[src/rtl/mem_port_arbiter_if.sv]
// Bundles the core, debug and memory-macro signals of the shared memory port.
// slave: the arbiter's view; master: the surrounding core/debug/memory side.
interface mem_port_arbiter_if #(
  parameter int ADDR_W = 7,
  parameter int DATA_W = 32
);
  logic              core_req;
  logic              core_we;
  logic [ADDR_W-1:0] core_addr;
  logic [DATA_W-1:0] core_wdata;
  logic              core_ack;
  logic              core_wait;

  logic              dbg_req;
  logic              dbg_we;
  logic [ADDR_W-1:0] dbg_addr;
  logic [DATA_W-1:0] dbg_wdata;
  logic              dbg_ack;
  logic              dbg_hold;

  logic [DATA_W-1:0] rd_data;
  logic              busy;

  logic              mem_en;
  logic              mem_we;
  logic [ADDR_W-1:0] mem_addr;
  logic [DATA_W-1:0] mem_wdata;
  logic [DATA_W-1:0] mem_rdata;

  modport slave (
    input  core_req, core_we, core_addr, core_wdata,
    input  dbg_req, dbg_we, dbg_addr, dbg_wdata, dbg_hold,
    input  mem_rdata,
    output core_ack, core_wait, dbg_ack, rd_data, busy,
    output mem_en, mem_we, mem_addr, mem_wdata
  );

  modport master (
    output core_req, core_we, core_addr, core_wdata,
    output dbg_req, dbg_we, dbg_addr, dbg_wdata, dbg_hold,
    output mem_rdata,
    input  core_ack, core_wait, dbg_ack, rd_data, busy,
    input  mem_en, mem_we, mem_addr, mem_wdata
  );
endinterface

[src/rtl/mem_port_arbiter.sv]
// Core/debug arbiter for a single-port memory: one transaction at a time, IDLE->ISSUE->WAIT->ACK.
// Round-robin on ties; define ARB_FIXED_PRIO_EN to make debug always win ties.
module mem_port_arbiter #(
  parameter int ADDR_W  = 7,
  parameter int DATA_W  = 32,
  parameter int MEM_LAT = 1
) (
  input logic clk,
  input logic rst,
  mem_port_arbiter_if.slave bus
);

  localparam int CNT_W = 3;

  typedef enum logic [1:0] {
    IDLE  = 2'd0,
    ISSUE = 2'd1,
    WAIT  = 2'd2,
    ACK   = 2'd3
  } state_t;

  state_t            r_state;
  logic              r_owner_dbg;
  logic              r_we;
  logic [CNT_W-1:0]  r_cnt;
  logic              r_core_ack;
  logic              r_dbg_ack;
  logic              r_busy;
  logic              r_mem_en;
  logic              r_mem_we;
  logic [ADDR_W-1:0] r_mem_addr;
  logic [DATA_W-1:0] r_mem_wdata;
  logic [DATA_W-1:0] r_rd_data;
`ifndef ARB_FIXED_PRIO_EN
  logic              r_last_dbg;
`endif

  logic              w_core_elig;
  logic              w_dbg_elig;
  logic              w_grant;
  logic              w_pick_dbg;
  logic              w_we;
  logic [ADDR_W-1:0] w_addr;
  logic [DATA_W-1:0] w_wdata;

  assign w_core_elig = bus.core_req & ~bus.dbg_hold;
  assign w_dbg_elig  = bus.dbg_req;
  assign w_grant     = w_core_elig | w_dbg_elig;

`ifdef ARB_FIXED_PRIO_EN
  assign w_pick_dbg = w_dbg_elig;
`else
  // On a tie, debug wins only if the core was served last.
  assign w_pick_dbg = w_dbg_elig & (~w_core_elig | ~r_last_dbg);
`endif

  assign w_we    = w_pick_dbg ? bus.dbg_we    : bus.core_we;
  assign w_addr  = w_pick_dbg ? bus.dbg_addr  : bus.core_addr;
  assign w_wdata = w_pick_dbg ? bus.dbg_wdata : bus.core_wdata;

  always_ff @(posedge clk) begin
    if (rst) begin
      r_state     <= IDLE;
      r_owner_dbg <= 1'b0;
      r_we        <= 1'b0;
      r_cnt       <= '0;
      r_core_ack  <= 1'b0;
      r_dbg_ack   <= 1'b0;
      r_busy      <= 1'b0;
      r_mem_en    <= 1'b0;
      r_mem_we    <= 1'b0;
      r_mem_addr  <= '0;
      r_mem_wdata <= '0;
      r_rd_data   <= '0;
`ifndef ARB_FIXED_PRIO_EN
      r_last_dbg  <= 1'b1;
`endif
    end else begin
      r_core_ack <= 1'b0;
      r_dbg_ack  <= 1'b0;
      case (r_state)
        IDLE: begin
          if (w_grant) begin
            r_owner_dbg <= w_pick_dbg;
            r_we        <= w_we;
            r_mem_addr  <= w_addr;
            r_mem_wdata <= w_wdata;
            r_mem_we    <= w_we;
            r_mem_en    <= 1'b1;
            r_busy      <= 1'b1;
            r_state     <= ISSUE;
          end
        end
        ISSUE: begin
          r_mem_en <= 1'b0;
          r_mem_we <= 1'b0;
          r_cnt    <= CNT_W'(MEM_LAT);
          r_state  <= WAIT;
        end
        WAIT: begin
          // Last WAIT cycle is the one where mem_rdata is valid.
          if (r_cnt == CNT_W'(1)) begin
            if (!r_we) begin
              r_rd_data <= bus.mem_rdata;
            end
            r_core_ack <= ~r_owner_dbg;
            r_dbg_ack  <= r_owner_dbg;
            r_state    <= ACK;
          end else begin
            r_cnt <= r_cnt - CNT_W'(1);
          end
        end
        ACK: begin
`ifndef ARB_FIXED_PRIO_EN
          r_last_dbg <= r_owner_dbg;
`endif
          r_busy  <= 1'b0;
          r_state <= IDLE;
        end
        default: r_state <= IDLE;
      endcase
    end
  end

  assign bus.core_ack  = r_core_ack;
  assign bus.dbg_ack   = r_dbg_ack;
  assign bus.core_wait = bus.core_req & ~r_core_ack;
  assign bus.busy      = r_busy;
  assign bus.rd_data   = r_rd_data;
  assign bus.mem_en    = r_mem_en;
  assign bus.mem_we    = r_mem_we;
  assign bus.mem_addr  = r_mem_addr;
  assign bus.mem_wdata = r_mem_wdata;

endmodule
[src/flat_wrapper.sv]
// flat-port wrapper written by rule: the top's interface ports become plain ports
module mem_port_arbiter_flat 
#(
  parameter int ADDR_W  = 7,
  parameter int DATA_W  = 32,
  parameter int MEM_LAT = 1
)
  (clk, rst, bus_core_req, bus_core_we, bus_core_addr, bus_core_wdata, bus_dbg_req, bus_dbg_we, bus_dbg_addr, bus_dbg_wdata, bus_dbg_hold, bus_mem_rdata, bus_core_ack, bus_core_wait, bus_dbg_ack, bus_rd_data, bus_busy, bus_mem_en, bus_mem_we, bus_mem_addr, bus_mem_wdata);
  mem_port_arbiter_if #(.ADDR_W(ADDR_W), .DATA_W(DATA_W)) bus_i ();
  input logic clk;
  input logic rst;
  input wire logic [$bits(bus_i.core_req)-1:0] bus_core_req;
  input wire logic [$bits(bus_i.core_we)-1:0] bus_core_we;
  input wire logic [$bits(bus_i.core_addr)-1:0] bus_core_addr;
  input wire logic [$bits(bus_i.core_wdata)-1:0] bus_core_wdata;
  input wire logic [$bits(bus_i.dbg_req)-1:0] bus_dbg_req;
  input wire logic [$bits(bus_i.dbg_we)-1:0] bus_dbg_we;
  input wire logic [$bits(bus_i.dbg_addr)-1:0] bus_dbg_addr;
  input wire logic [$bits(bus_i.dbg_wdata)-1:0] bus_dbg_wdata;
  input wire logic [$bits(bus_i.dbg_hold)-1:0] bus_dbg_hold;
  input wire logic [$bits(bus_i.mem_rdata)-1:0] bus_mem_rdata;
  output wire logic [$bits(bus_i.core_ack)-1:0] bus_core_ack;
  output wire logic [$bits(bus_i.core_wait)-1:0] bus_core_wait;
  output wire logic [$bits(bus_i.dbg_ack)-1:0] bus_dbg_ack;
  output wire logic [$bits(bus_i.rd_data)-1:0] bus_rd_data;
  output wire logic [$bits(bus_i.busy)-1:0] bus_busy;
  output wire logic [$bits(bus_i.mem_en)-1:0] bus_mem_en;
  output wire logic [$bits(bus_i.mem_we)-1:0] bus_mem_we;
  output wire logic [$bits(bus_i.mem_addr)-1:0] bus_mem_addr;
  output wire logic [$bits(bus_i.mem_wdata)-1:0] bus_mem_wdata;
  assign bus_i.core_req = bus_core_req;
  assign bus_i.core_we = bus_core_we;
  assign bus_i.core_addr = bus_core_addr;
  assign bus_i.core_wdata = bus_core_wdata;
  assign bus_i.dbg_req = bus_dbg_req;
  assign bus_i.dbg_we = bus_dbg_we;
  assign bus_i.dbg_addr = bus_dbg_addr;
  assign bus_i.dbg_wdata = bus_dbg_wdata;
  assign bus_i.dbg_hold = bus_dbg_hold;
  assign bus_i.mem_rdata = bus_mem_rdata;
  assign bus_core_ack = bus_i.core_ack;
  assign bus_core_wait = bus_i.core_wait;
  assign bus_dbg_ack = bus_i.dbg_ack;
  assign bus_rd_data = bus_i.rd_data;
  assign bus_busy = bus_i.busy;
  assign bus_mem_en = bus_i.mem_en;
  assign bus_mem_we = bus_i.mem_we;
  assign bus_mem_addr = bus_i.mem_addr;
  assign bus_mem_wdata = bus_i.mem_wdata;
  mem_port_arbiter #(.ADDR_W(ADDR_W), .DATA_W(DATA_W), .MEM_LAT(MEM_LAT)) u_core (.clk(clk), .rst(rst), .bus(bus_i));
endmodule
[config.mk]
export PLATFORM = asap7
export DESIGN_NAME = mem_port_arbiter_flat
export DESIGN_NICKNAME = d
export VERILOG_FILES = /design/src/rtl/mem_port_arbiter_if.sv /design/src/rtl/mem_port_arbiter.sv /design/src/flat_wrapper.sv
export SDC_FILE = /design/constraint.sdc
export NUM_CORES = 1
export LEC_CHECK = 0
export BUFFER_PORTS_ARGS = -buffer_cell BUFx3_ASAP7_75t_R
export CAP_MARGIN = 30
export CELL_PAD_IN_SITES_DETAIL_PLACEMENT = 1
export CELL_PAD_IN_SITES_GLOBAL_PLACEMENT = 1
export CORE_ASPECT_RATIO = 1.5
export CORE_UTILIZATION = 30
export CORNER = BC
export CTS_BUF_LIST = BUFx4_ASAP7_75t_R BUFx8_ASAP7_75t_R BUFx16f_ASAP7_75t_R
export CTS_CLUSTER_DIAMETER = 30
export DETAILED_ROUTE_END_ITERATION = 8
export PLACE_DENSITY_LB_ADDON = 0.1
export SETUP_SLACK_MARGIN = 2.0
export SLEW_MARGIN = 20
export SYNTH_ARGS = -nofsm -noshare
export SYNTH_HDL_FRONTEND = slang
export SYNTH_SLANG_ARGS = --single-unit
[constraint.sdc]
# times in ps, capacitances in fF
create_clock -name clk -period 270 [get_ports clk]
set_input_delay 13.5 -clock clk [delete_from_list [all_inputs] [get_ports clk]]
set_output_delay 13.5 -clock clk [all_outputs]
set_load 0.5 [all_outputs]
[asap7_excerpts/config.mk]
# Some lines of asap7/config.mk
# The design's config.mk overrides what is set with ?=.
export DONT_USE_CELLS          = *x1p*_ASAP7* *xp*_ASAP7*
export DONT_USE_CELLS          += SDF* ICG*
export IO_PLACER_H             ?= M4
export IO_PLACER_V             ?= M5
export PLACE_DENSITY ?= 0.60
export MIN_ROUTING_LAYER       ?= M2
export MIN_CLK_ROUTING_LAYER   ?= M4
export MAX_ROUTING_LAYER       ?= M7
[asap7_excerpts/tech.lef]
# Some lines of asap7/lef/asap7_tech_1x_201209.lef
LAYER M1
  TYPE ROUTING ;
  DIRECTION VERTICAL ;
  PITCH 0.036 ;
  WIDTH 0.018 ;
END M1
LAYER M2
  TYPE ROUTING ;
  DIRECTION HORIZONTAL ;
  WIDTH 0.018 ;
  PITCH 0.045 0.036 ;
END M2
LAYER M3
  TYPE ROUTING ;
  DIRECTION VERTICAL ;
  PITCH 0.036 ;
  WIDTH 0.018 ;
END M3
LAYER M4
  TYPE ROUTING ;
  DIRECTION HORIZONTAL ;
  PITCH 0.048 ;
  WIDTH 0.024 ;
END M4
LAYER M5
  TYPE ROUTING ;
  DIRECTION VERTICAL ;
  PITCH 0.048 ;
  WIDTH 0.024 ;
END M5
LAYER M6
  TYPE ROUTING ;
  DIRECTION HORIZONTAL ;
  PITCH 0.064 ;
  WIDTH 0.032 ;
END M6
LAYER M7
  TYPE ROUTING ;
  DIRECTION VERTICAL ;
  PITCH 0.064 ;
  WIDTH 0.032 ;
  TYPE ROUTING ;
  DIRECTION VERTICAL ;
END M7
# Some lines of asap7/lef/asap7sc7p5t_28_R_1x_220121a.lef
SITE asap7sc7p5t
  CLASS CORE ;
  SIZE 0.054 BY 0.270 ;
END asap7sc7p5t
[asap7_excerpts/setRC.tcl]
# Some lines of asap7/setRC.tcl
# Resistance in kohm and capacitance in fF, per um of wire. Final timing uses extracted values instead.
set_layer_rc -layer M2 -resistance 4.62311E-02 -capacitance 1.84542E-01
set_layer_rc -layer M3 -resistance 3.63251E-02 -capacitance 1.53955E-01
set_layer_rc -layer M4 -resistance 2.03083E-02 -capacitance 1.89434E-01
set_layer_rc -layer M5 -resistance 1.93005E-02 -capacitance 1.71593E-01
set_layer_rc -layer M6 -resistance 1.18619E-02 -capacitance 1.76146E-01
set_layer_rc -layer M7 -resistance 1.25311E-02 -capacitance 1.47030E-01
set_wire_rc -signal -resistance 3.23151E-02 -capacitance 1.73323E-01
set_wire_rc -clock -resistance 5.13971E-02 -capacitance 1.44549E-01
[asap7_excerpts/cells.lib]
/* Excerpt of the cell library that the flow read, with its values unchanged. Cells: for some kinds
   of gate, the type with the most total area after synthesis of run 1. Some cells of the worst
   setup path after layout of run 1 are included. Delay tables are given for some arcs of that path,
   cut to the rows and columns near its slews and loads. Where several tables fit an arc's edges,
   the slowest sets its delay; tables that set no delay on this path are left out. Units and nominal
   conditions, the same in each file, are given once. Everything else is left out. */
/* asap7/lib/NLDM/asap7sc7p5t_AO_RVT_FF_nldm_211120.lib.gz */
library (asap7sc7p5t_AO_RVT_FF_nldm_211120) {
  delay_model : table_lookup;
  capacitive_load_unit (1,ff);
  leakage_power_unit : "1pW";
  time_unit : "1ps";
  voltage_unit : "1V";
  nom_temperature : 0;
  nom_voltage : 0.77;
  operating_conditions (PVT_0P77V_0C) {
    process : 1;
    temperature : 0;
    voltage : 0.77;
  }
  lu_table_template (delay_template_7x7_x1) {
    variable_1 : input_net_transition;
    variable_2 : total_output_net_capacitance;
  }
  cell (AOI221x1_ASAP7_75t_R) {
    area : 0.20412;
    leakage_power () {
      value : 61.2019;
    }
    pin (Y) {
      direction : output;
      function : "(!A1 * !B1 * !C) + (!A1 * !B2 * !C) + (!A2 * !B1 * !C) + (!A2 * !B2 * !C)";
      max_capacitance : 46.08;
      timing () {
        related_pin : "A2";
        timing_sense : negative_unate;
        timing_type : combinational;
        when : "(A1 * !B1 * !B2 * !C)";
        cell_fall (delay_template_7x7_x1) {
          index_1 ("40, 80, 160");
          index_2 ("0.72, 1.44, 2.88");
          values ( \
            "18.2242, 21.7188, 28.1832", \
            "23.0072, 27.1347, 34.2475", \
            "30.0166, 35.0133, 43.7775" \
          );
        }
      }
    }
    pin (A1) {
      direction : input;
      capacitance : 0.975663;
    }
    pin (A2) {
      direction : input;
      capacitance : 0.929709;
    }
    pin (B1) {
      direction : input;
      capacitance : 0.978058;
    }
    pin (B2) {
      direction : input;
      capacitance : 0.937198;
    }
    pin (C) {
      direction : input;
      capacitance : 0.953341;
    }
  }
}
/* asap7/lib/NLDM/asap7sc7p5t_INVBUF_RVT_FF_nldm_220122.lib.gz */
library (asap7sc7p5t_INVBUF_RVT_FF_nldm_211120) {
  lu_table_template (delay_template_7x7_x1) {
    variable_1 : input_net_transition;
    variable_2 : total_output_net_capacitance;
  }
  cell (BUFx3_ASAP7_75t_R) {
    area : 0.08748;
    pin (Y) {
      direction : output;
      function : "A";
      max_capacitance : 92.16;
      timing () {
        related_pin : "A";
        timing_sense : positive_unate;
        timing_type : combinational;
        cell_rise (delay_template_7x7_x1) {
          index_1 ("10, 20, 40");
          index_2 ("23.04, 46.08");
          values ( \
            "33.2555, 53.6453", \
            "35.9459, 56.3511", \
            "39.6587, 60.0748" \
          );
        }
      }
    }
    pin (A) {
      direction : input;
      capacitance : 0.693513;
    }
  }
}
/* asap7/lib/NLDM/asap7sc7p5t_SIMPLE_RVT_FF_nldm_211120.lib.gz */
library (asap7sc7p5t_SIMPLE_RVT_FF_nldm_250407) {
  lu_table_template (delay_template_7x7) {
    variable_1 : input_net_transition;
    variable_2 : total_output_net_capacitance;
  }
  cell (AND2x2_ASAP7_75t_R) {
    area : 0.08748;
    pin (Y) {
      direction : output;
      function : "(A * B)";
      max_capacitance : 92.16;
      timing () {
        related_pin : "A";
        timing_sense : positive_unate;
        timing_type : combinational;
        cell_fall (delay_template_7x7) {
          index_1 ("20, 40, 80");
          index_2 ("11.52, 23.04, 46.08");
          values ( \
            "32.9184, 46.4411, 73.2667", \
            "38.4146, 51.9648, 78.7589", \
            "46.3279, 59.9448, 86.7175" \
          );
        }
      }
    }
    pin (A) {
      direction : input;
      capacitance : 0.565527;
    }
    pin (B) {
      direction : input;
      capacitance : 0.577011;
    }
  }
  cell (NAND2x1_ASAP7_75t_R) {
    area : 0.08748;
    cell_leakage_power : 73.0228;
    leakage_power () {
      value : 73.0228;
    }
    pin (Y) {
      direction : output;
      function : "(!A) + (!B)";
      max_capacitance : 46.08;
      timing () {
        related_pin : "B";
        timing_sense : negative_unate;
        timing_type : combinational;
        cell_rise (delay_template_7x7) {
          index_1 ("40, 80, 160");
          index_2 ("0.72, 1.44, 2.88");
          values ( \
            "13.3297, 16.99, 22.7989", \
            "18.2496, 23.0692, 30.6842", \
            "25.8527, 32.0535, 42.1948" \
          );
        }
      }
    }
    pin (A) {
      direction : input;
      capacitance : 1.07898;
    }
    pin (B) {
      direction : input;
      capacitance : 1.08055;
    }
  }
}
/* asap7/lib/NLDM/asap7sc7p5t_SEQ_RVT_FF_nldm_220123.lib */
library (asap7sc7p5t_SEQ_RVT_FF_nldm_220123) {
  lu_table_template (delay_template_7x7) {
    variable_1 : input_net_transition;
    variable_2 : total_output_net_capacitance;
  }
  cell (DFFHQNx1_ASAP7_75t_R) {
    area : 0.2916;
    leakage_power () {
      value : 150.698;
    }
    pin (QN) {
      direction : output;
      function : "IQN";
      max_capacitance : 46.08;
      timing () {
        related_pin : "CLK";
        timing_sense : non_unate;
        timing_type : rising_edge;
        cell_fall (delay_template_7x7) {
          index_1 ("5, 10, 20, 40");
          index_2 ("2.88, 5.76, 11.52, 23.04");
          values ( \
            "41.5655, 50.4255, 65.2031, 92.4605", \
            "43.095, 51.954, 66.7169, 93.9906", \
            "45.8049, 54.6668, 69.46, 96.7046", \
            "49.7248, 58.5865, 73.3693, 100.627" \
          );
        }
      }
    }
    pin (CLK) {
      direction : input;
      capacitance : 0.52201;
    }
    pin (D) {
      direction : input;
      capacitance : 0.62135;
    }
    ff (IQN,IQNN) {
      clocked_on : "CLK";
      next_state : "!D";
    }
  }
}
Yosys cells after proc, flatten, opt, wreduce, memory -nomap -nowiden. Index checks and enable logic that the tools add are counted.

Add/subtract/negate cells: 1. Equal/unequal tests: 7. Mux-type cells: 13. Bitwise gates (word level): 13. Reductions and logical operators: 11.

Operators with widths (count): $mux W32 (1); $reduce_and A2 Y1 (5); $not A1 Y1 (8); $pmux W2 S4 (1); $mux W7 (1); $pmux W1 S2 (3); $pmux W3 S2 (1); $reduce_bool A2 Y1 (3); $eq A2 B2 Y1 const B (2); $mux W2 (2); $ne A2 B1 Y1 const B (2); $and A1 B1 Y1 (3); $eq A3 B1 Y1 const B (1); $mux W1 (3); $mux W3 (1); $reduce_and A3 Y1 (1); $reduce_or A3 Y1 (1); $sub A3 B1 Y3 const B (1); $eq A2 B1 Y1 const B (1); $logic_not A2 Y1 (1); $ne A2 B2 Y1 const B (1); $or A1 B1 Y1 (2).

Flip-flop bits (word level): 84. Input bits: 117. Output and inout port bits: 77. Logic and storage cells: 58.

Logic depth before layout (Yosys ltp). Gate-level depths: netlist of run 1.

Word-level depth: 8. Gate-level depth with buffers: 7. Gate-level depth less buffers: 4.

Least setup slack after synthesis of run 1. Ideal clock, no wire load.

Path type: flip-flop to flip-flop. Start: register u_core.r_state[0]. End: register u_core.r_rd_data[4], in the netlist u_core.bus.rd_data[4]. Data arrival time: 154.6 ps. Slack: 100.2 ps. Stages on the path, launching flop included: 8. Buffers on the path: 3. Path through: DFFHQNx1 -> BUFx6f -> INVx4 -> OR5x1 -> BUFx6f -> BUFx12f -> NAND2x1 -> OA211x2.

Cells in the longest elaborated chain, start to end: 2.

RTL lines: start: declaration (RTL line mem_port_arbiter.sv:22) `state_t r_state;`; start signal: assignment (RTL line mem_port_arbiter.sv:63) `r_state <= IDLE;`; start signal: assignment (RTL line mem_port_arbiter.sv:91) `r_state <= ISSUE;`; start signal: assignment (RTL line mem_port_arbiter.sv:98) `r_state <= WAIT;`; $eq A2 B2 Y1 (RTL line mem_port_arbiter.sv:81) `case (r_state)`; $reduce_and A3 Y1 (no line); end signal: assignment (RTL line mem_port_arbiter.sv:104) `r_rd_data <= bus.mem_rdata;`; end: declaration (RTL line mem_port_arbiter.sv:33) `logic [DATA_W-1:0] r_rd_data;`.

Every way passes these cells. A chain may end at the register's enable or synchronous reset.

Final worst setup path of run 1.
Start: register u_core.r_state[0]. End: register u_core.r_mem_wdata[21], in the netlist u_core.bus.mem_wdata[21].

Cells in the longest elaborated chain, start to end: 2.

RTL lines: $logic_not A2 Y1 (RTL line mem_port_arbiter.sv:81); $reduce_and A2 Y1 (no line); end signal: assignment (RTL line mem_port_arbiter.sv:87) `r_mem_wdata <= w_wdata;`; end: declaration (RTL line mem_port_arbiter.sv:32) `logic [DATA_W-1:0] r_mem_wdata;`.

Every way passes these cells.

Use of the excerpt's cells after synthesis of run 1.
Cells by type: DFFHQNx1 (count 84, area of all instances 24.494 µm²); NAND2x1 (count 112, area of all instances 9.798 µm²); AOI221x1 (count 39, area of all instances 7.961 µm²); BUFx3 (count 12, area of all instances 1.050 µm²); AND2x2 (count 5, area of all instances 0.437 µm²); types not in the excerpt (21) (count 311, area of all instances 24.713 µm²); all cells (count 563, area of all instances 68.453 µm²).

Worst setup path after layout of run 1, arc by arc. Extracted parasitics: loads include the wires, and delays are computed at the effective capacitance, not at the whole load.

Path type: flip-flop to flip-flop. Launch clock arrival: 47.7 ps.

Arc by arc: DFFHQNx1 (pins CLK to QN, edge in and out rise to fall, input wire delay 0.0 ps, input slew 18.9 ps, fanout 9, load capacitance 8.53 fF, arc delay 61.0 ps, arrival at the output 108.7 ps); AND2x2 (pins A to Y, edge in and out fall to fall, input wire delay 0.5 ps, input slew 53.9 ps, fanout 22, load capacitance 18.10 fF, arc delay 47.4 ps, arrival at the output 156.7 ps); NAND2x1 (pins B to Y, edge in and out fall to rise, input wire delay 1.8 ps, input slew 52.6 ps, fanout 2, load capacitance 1.46 fF, arc delay 19.0 ps, arrival at the output 177.4 ps); BUFx3 (pins A to Y, edge in and out rise to rise, input wire delay 0.0 ps, input slew 21.4 ps, fanout 28, load capacitance 31.98 fF, arc delay 35.4 ps, arrival at the output 212.8 ps); AOI221x1 (pins A2 to Y, edge in and out rise to fall, input wire delay 17.6 ps, input slew 90.7 ps, fanout 1, load capacitance 0.79 fF, arc delay 24.4 ps, arrival at the output 254.8 ps); BUFx2 (pins A to Y, edge in and out fall to fall, input wire delay 0.1 ps, input slew 29.6 ps, fanout 1, load capacitance 0.87 fF, arc delay 19.5 ps, arrival at the output 274.4 ps).

Data arrival time: 274.5 ps. Required time: 316.2 ps. Slack: 41.7 ps.

==> metrics.txt, run 1 <==
outcome=finished clean; syn nets=just under 700; Worst-Margin Slew=between 100 and 150 ps; simple-gate share of the synthesized area=between 20% and 30%; flop-to-flop setup slack=42 ps; number of global-route vias before repair=approximately 6700; slowest cell on the critical path=DFFHQNx1; total of max-cap violations=0; Leak Pwr=a little under 60 nW; period utilisation layout=84.54%; final hold viol count=0; initial DRC count=roughly 120; Cell variety after synth=26; antenna viol nets, final=0; core area=between 200 and 250 µm²; die area=293.8 µm²; TritonCTS clock tree=done; Tmin final=between 200 and 250 ps; input/output buffers=approximately 190; RSZ-0062 raised after global routing=false; fillers=1589; clk slew on worst S/H paths=approximately 19 ps; Crit Reg-Reg Startpoint=u_core.r_state[0]; CP required=~320 ps; Final Max Tran Viols=0; biggest cell delay along the critical path=around 61 ps; antenna diode count=0; area share of xor/xnor cells in the synthesized design=0.2343%; Die Span X=~14 µm; Residual DRC=0; HP Class=primary input to register; CP max FO=28; Total Nets Final=1009; Mapped Cells=~560; Adder-Cell Fraction of Synth Area=0%; post-synthesis cell area=approximately 70 µm²; M4 WL=125 µm; CP Cell Sequence=AND2x2 -> NAND2x1 -> BUFx3 -> AOI221x1 -> BUFx2; main combinational cell family by area after synthesis=simple AND/OR/NAND/NOR gates; maximum vdd drop=approximately 2.9 mV; hold_sp=bus_core_addr[4]; Core Util, Final=between 40% and 50%; total number of H-tree levels=3; first-pass GRT wire length=around 3200 µm; Hold Crit Depth=4; TritonCTS Buffers=9; Final Setup Violations=0; RD Place Congestion=between 0.5 and 0.6; Initial Util=between 30% and 40%; worst clock skew=3.375 ps; Placed Instance Area=approximately 86 µm²; Clock Tree Root=BUFx4; via count=6295; Worst Reg-to-Reg Cells=5; pin count of the biggest net entering global routing=65; Power Density=about 14000 nW/µm²; 1st-pass router iterations=2; launch point of the worst path=u_core.r_state[0]; Area Growth Syn to Fin=45.03%; Seq/Total Area, Yosys=35.78%; vias per cell=between 6 and 7; Max Used Layer=M5; chip height=around 21 µm; number of core rows=68; Worst Hold Path EP=u_core.bus.mem_addr[4]; Synth Area per Inst=0.1216 µm²; startpoint types=register; Cells after DPL=roughly 850; deepest clock path buffer count=2; dpl ws=62.16 ps; grt total ovfl=0; WL final=between 2000 and 2500 µm; worst setup margin=approximately 42 ps; crit path DAT=~270 ps; drt wl/cell=between 1.5 and 2 µm; Synth Register Bits=between 80 and 90; Non-Filler Instances=about 1000; hpwl dp=around 1400 µm; Compound-Gate Fraction of Synth Area=20.85%; yosys warns=1; fin area=around 99 µm²; GRT Overall Usage=under 10%; Worst-Skew Late Latency=a little under 50 ps; Routed M2 length=approximately 700 µm; Post-Route Setup TNS=0 ps; RR Endpoint=u_core.bus.mem_wdata[21]; relative max-transition margin=between 60% and 70%; Setup CP Type=register to register; DR WL M3=between 1000 and 1500 µm; Critical Path End Type=register; share of cells above drive strength 1=47.88%; TritonCTS sink count=84; CTS resizes=0; IO Count=194; FMAX=between 4 and 5 GHz
[metrics by stage]
step / total power, mW / hold WS, ps
global placement: 1.051 / 33.94
floorplan: 0.8985 / 21.70
detailed placement: 1.054 / 34.37
global route: 1.419 / 0.09052
CTS: 1.379 / 0.2999
finish: 1.367 / 2.309
[worst max-delay path by stage]
stage / endpoint / slack, ps / cells past startpoint
global route: u_core.bus.mem_wdata[23] / 33 / 5
CTS: u_core.bus.mem_wdata[24] / 47 / 5
detailed placement: u_core.bus.mem_addr[0] / 62 / 4
finish: u_core.bus.mem_wdata[21] / 42 / 5
global placement: u_core.bus.mem_wdata[22] / 61 / 4
floorplan: u_core.bus.rd_data[4] / 100 / 7
[cell families (layout without fill, tap and decap cells)]
| group | count (synthesis) | in the layout |
|---|---|---|
| compound gates | 93 | 93 |
| simple gates | 207 | 207 |
| xor+xnor | 1 | 1 |
| buf+inv | 178 | 511 |
| flops | 84 | 84 |
[per-layer routing]
metal	vias to the layer above	track usage [%]
M2	3302	15.37
M4	119	2.557
M7	-	0
M3	320	19.32
M1	2554	-
M5	0	3.256
M6	0	0
[cells in the final DEF, fill, tap and decap left out, types with 3 or more instances in the layout]
cell,netlist,routed
AND2x2,5,5
AND3x1,3,3
AND4x1,41,41
AO21x1,10,10
AOI221x1,39,39
BUFx2,34,163
BUFx3,12,204
BUFx4,0,9
DFFHQNx1,84,84
INVx1,126,126
INVx3,0,3
NAND2x1,112,112
NOR2x1,4,4
OA211x2,35,35
OR4x1,38,38
[flip-flops by register name, indices dropped and copies added (netlist names)]
| name | count |
|---|---|
| u_core.bus.busy | 1 |
| u_core.bus.mem_en | 1 |
| u_core.bus.core_ack | 1 |
| u_core.r_cnt | 3 |
| u_core.r_we | 1 |
| u_core.bus.mem_addr | 7 |
| u_core.bus.rd_data | 32 |
| u_core.r_owner_dbg | 1 |
| u_core.bus.dbg_ack | 1 |
| u_core.r_state | 2 |
| u_core.bus.mem_we | 1 |
| u_core.r_last_dbg | 1 |
| u_core.bus.mem_wdata | 32 |
[worst max-delay path: cells and delay by family, from the launching register on]
family	cells	cell delay [ps]
AO/OA/AOI/OAI	1	24
flip-flops	1	61
buffers and inverters	2	55
AND/OR/NAND/NOR	2	66
[area by class of cell]
cell class / count / area [µm²] / share of cell area (%)
timing repair buffer: 369 / 30.02 / 30.24
inverter: 127 / 5.599 / 5.640
tap: 136 / 3.966 / 3.995
sequential: 84 / 24.49 / 24.67
clock inverter: 5 / 0.3353 / 0.3378
clock buffer: 10 / 1.094 / 1.101
multi-input combinational: 301 / 33.77 / 34.01
[synth_stat cells (all sizes together)]
| cell type | number | area, µm² |
|---|---|---|
| AND2 | 5 | 0.4374 |
| OAI22 | 1 | 0.1458 |
| DFFHQN | 84 | 24.49 |
| OR4 | 38 | 3.878 |
| AND4 | 41 | 4.184 |
| XNOR2 | 1 | 0.1604 |
| NOR2 | 4 | 0.3499 |
| AOI221 | 39 | 7.961 |
| OA31 | 1 | 0.2187 |
| OR5 | 2 | 0.2333 |
| AO32 | 2 | 0.2333 |
| AOI211 | 1 | 0.1750 |
| INV | 127 | 5.599 |
| AO21 | 10 | 0.8748 |
| BUF | 51 | 4.607 |
| AO211 | 1 | 0.2333 |
| NAND2 | 112 | 9.798 |
| OA211 | 35 | 4.082 |
| OR3 | 2 | 0.1750 |
| AOI21 | 1 | 0.1166 |
| AND3 | 3 | 0.2624 |
| OAI21 | 2 | 0.2333 |
[power by group]
group	switching [mW]	internal, mW	total, mW	leakage, nW
Sequential	0.0456	0.560	0.606	13.6
Clock	0.165	0.105	0.270	1.05
Combinational	0.221	0.271	0.492	45.0
Total	0.432	0.936	1.37	59.7
[timing repair]
item,in CTS,in global routing
setup endpoints to repair,0,0
hold buffers,162,1
endpoints found under the hold margin,73,1
setup buffers,0,0
Power figures use the tool's default switching activity.
==> run 2: changes to the inputs <==
- clock period: 270 -> 220 ps (I/O delays scaled with it)
==> metrics.txt, run 2 (same netlist as run 1, synthesis figures left out) <==
outcome=finished clean; TritonCTS Buffers=9; Setup CP Type=register to register; GRT Overall Usage=roughly 8.6%; deepest clock path buffer count=2; Post-Route Setup TNS=0 ps; biggest cell delay along the critical path=around 48 ps; Cells after DPL=859; HP Class=primary input to register; hpwl dp=1408 µm; period utilisation layout=around nine tenths; TritonCTS sink count=between 80 and 90; CTS resizes=0; WL final=about 2000 µm; Total Nets Final=around 1000; 1st-pass router iterations=4; first-pass GRT wire length=3231 µm; clk slew on worst S/H paths=20 ps; slowest cell on the critical path=DFFHQNx1; total of max-cap violations=0; TritonCTS clock tree=done; RD Place Congestion=~0.55; IO Count=roughly 190; antenna diode count=0; Residual DRC=0; antenna viol nets, final=0; initial DRC count=87; Clock Tree Root=BUFx4; total number of H-tree levels=3; die area=293.8 µm²; Final Max Tran Viols=0; startpoint types=register; CP required=262 ps; Worst-Skew Late Latency=about 49 ps; Final Setup Violations=0; commonest non-fill, non-tap cell in the layout=BUFx3; Critical Path End Type=register; CP max FO=34; CP Cell Sequence=NAND2x1 -> OR5x2 -> BUFx6f -> NAND2x1 -> OA211x2 -> BUFx2; Initial Util=a little under a third; Worst-Margin Slew=113.0 ps; final hold viol count=0; chip height=about 21 µm; pin count of the biggest net entering global routing=40; input/output buffers=between 150 and 200; number of global-route vias before repair=6854; share of cells above drive strength 1=~50%; Non-Filler Instances=about 1100; FMAX=between 5 and 6 GHz; grt total ovfl=0; core area=around 230 µm²; Tmin final=between 150 and 200 ps; crit path DAT=about 240 ps; Power Density=about 17000 nW/µm²; Area Growth Syn to Fin=49.71%; maximum vdd drop=3.952 mV; RSZ-0062 raised after global routing=false; Worst path most repeated cell=NAND2x1; worst clock skew=3.162 ps; hold_ws=3.325 ps; Die Span X=~14 µm; vias per cell=about 6.0; relative max-transition margin=64.69%; via count=6415; number of core rows=68; most frequent cells in the layout=204 x BUFx3, 195 x BUFx2, 126 x INVx1; drt wl/cell=approximately 1.9 µm; Leak Pwr=roughly 62 nW
[run 2: layout make-up]
class / count / area, µm²
inverter: 127 / 5.599
timing repair buffer: 406 / 33.08
clock buffer: 11 / 1.268
sequential: 84 / 24.49
clock inverter: 5 / 0.3062
fill: 1613 / 122.6
tap: 136 / 3.966
multi-input combinational: 301 / 33.77
[run 2: power by group]
part	switching (mW)	internal [mW]
clock network	0.207	0.147
logic	0.286	0.361
registers	0.0526	0.688
total	0.545	1.20
[run 2: per-stage QoR]
stage	util (%)	cell area (µm²)	setup slack, ps	total power, mW
floorplan	-	68.45	50.16	1.103
global placement	38.52	86.69	34.64	1.298
detailed placement	38.52	86.69	30.85	1.302
CTS	44.95	101.2	32.11	1.744
global route	45.54	102.5	19.99	1.803
finish	45.54	102.5	20.79	1.740
[run 2: repair_timing]
action	CTS	global route
endpoints found under the hold margin	74	22
setup buffers	0	0
hold buffers	177	18
[run 2: worst max-delay path, delay by kind of cell, from the launching register on]
| kind | cells | cell delay [ps] |
|---|---|---|
| AOI/OAI and AO/OA | 1 | 22 |
| buffers and inverters | 2 | 33 |
| DFF | 1 | 48 |
| and+or+nand+nor | 3 | 72 |
[run 2: worst paths after layout]
kind,start,endpoint,slack (ps),cells after the start
worst max-delay path,u_core.r_cnt[1],u_core.bus.rd_data[26],21,6
worst min-delay path,bus_mem_rdata[27],u_core.bus.rd_data[27],3,4
worst max register to register,u_core.r_cnt[1],u_core.bus.rd_data[26],21,6
worst min register to register,u_core.bus.busy,u_core.bus.busy,40,1
[run 2: routing by layer]
metal,up-vias,global-route usage (%),wire length [µm]
M4,118,2.517,116
M5,0,3.452,109
M6,0,0,0
M1,2629,-,-
M3,310,19.44,1094
M7,-,0,0
M2,3358,15.96,726
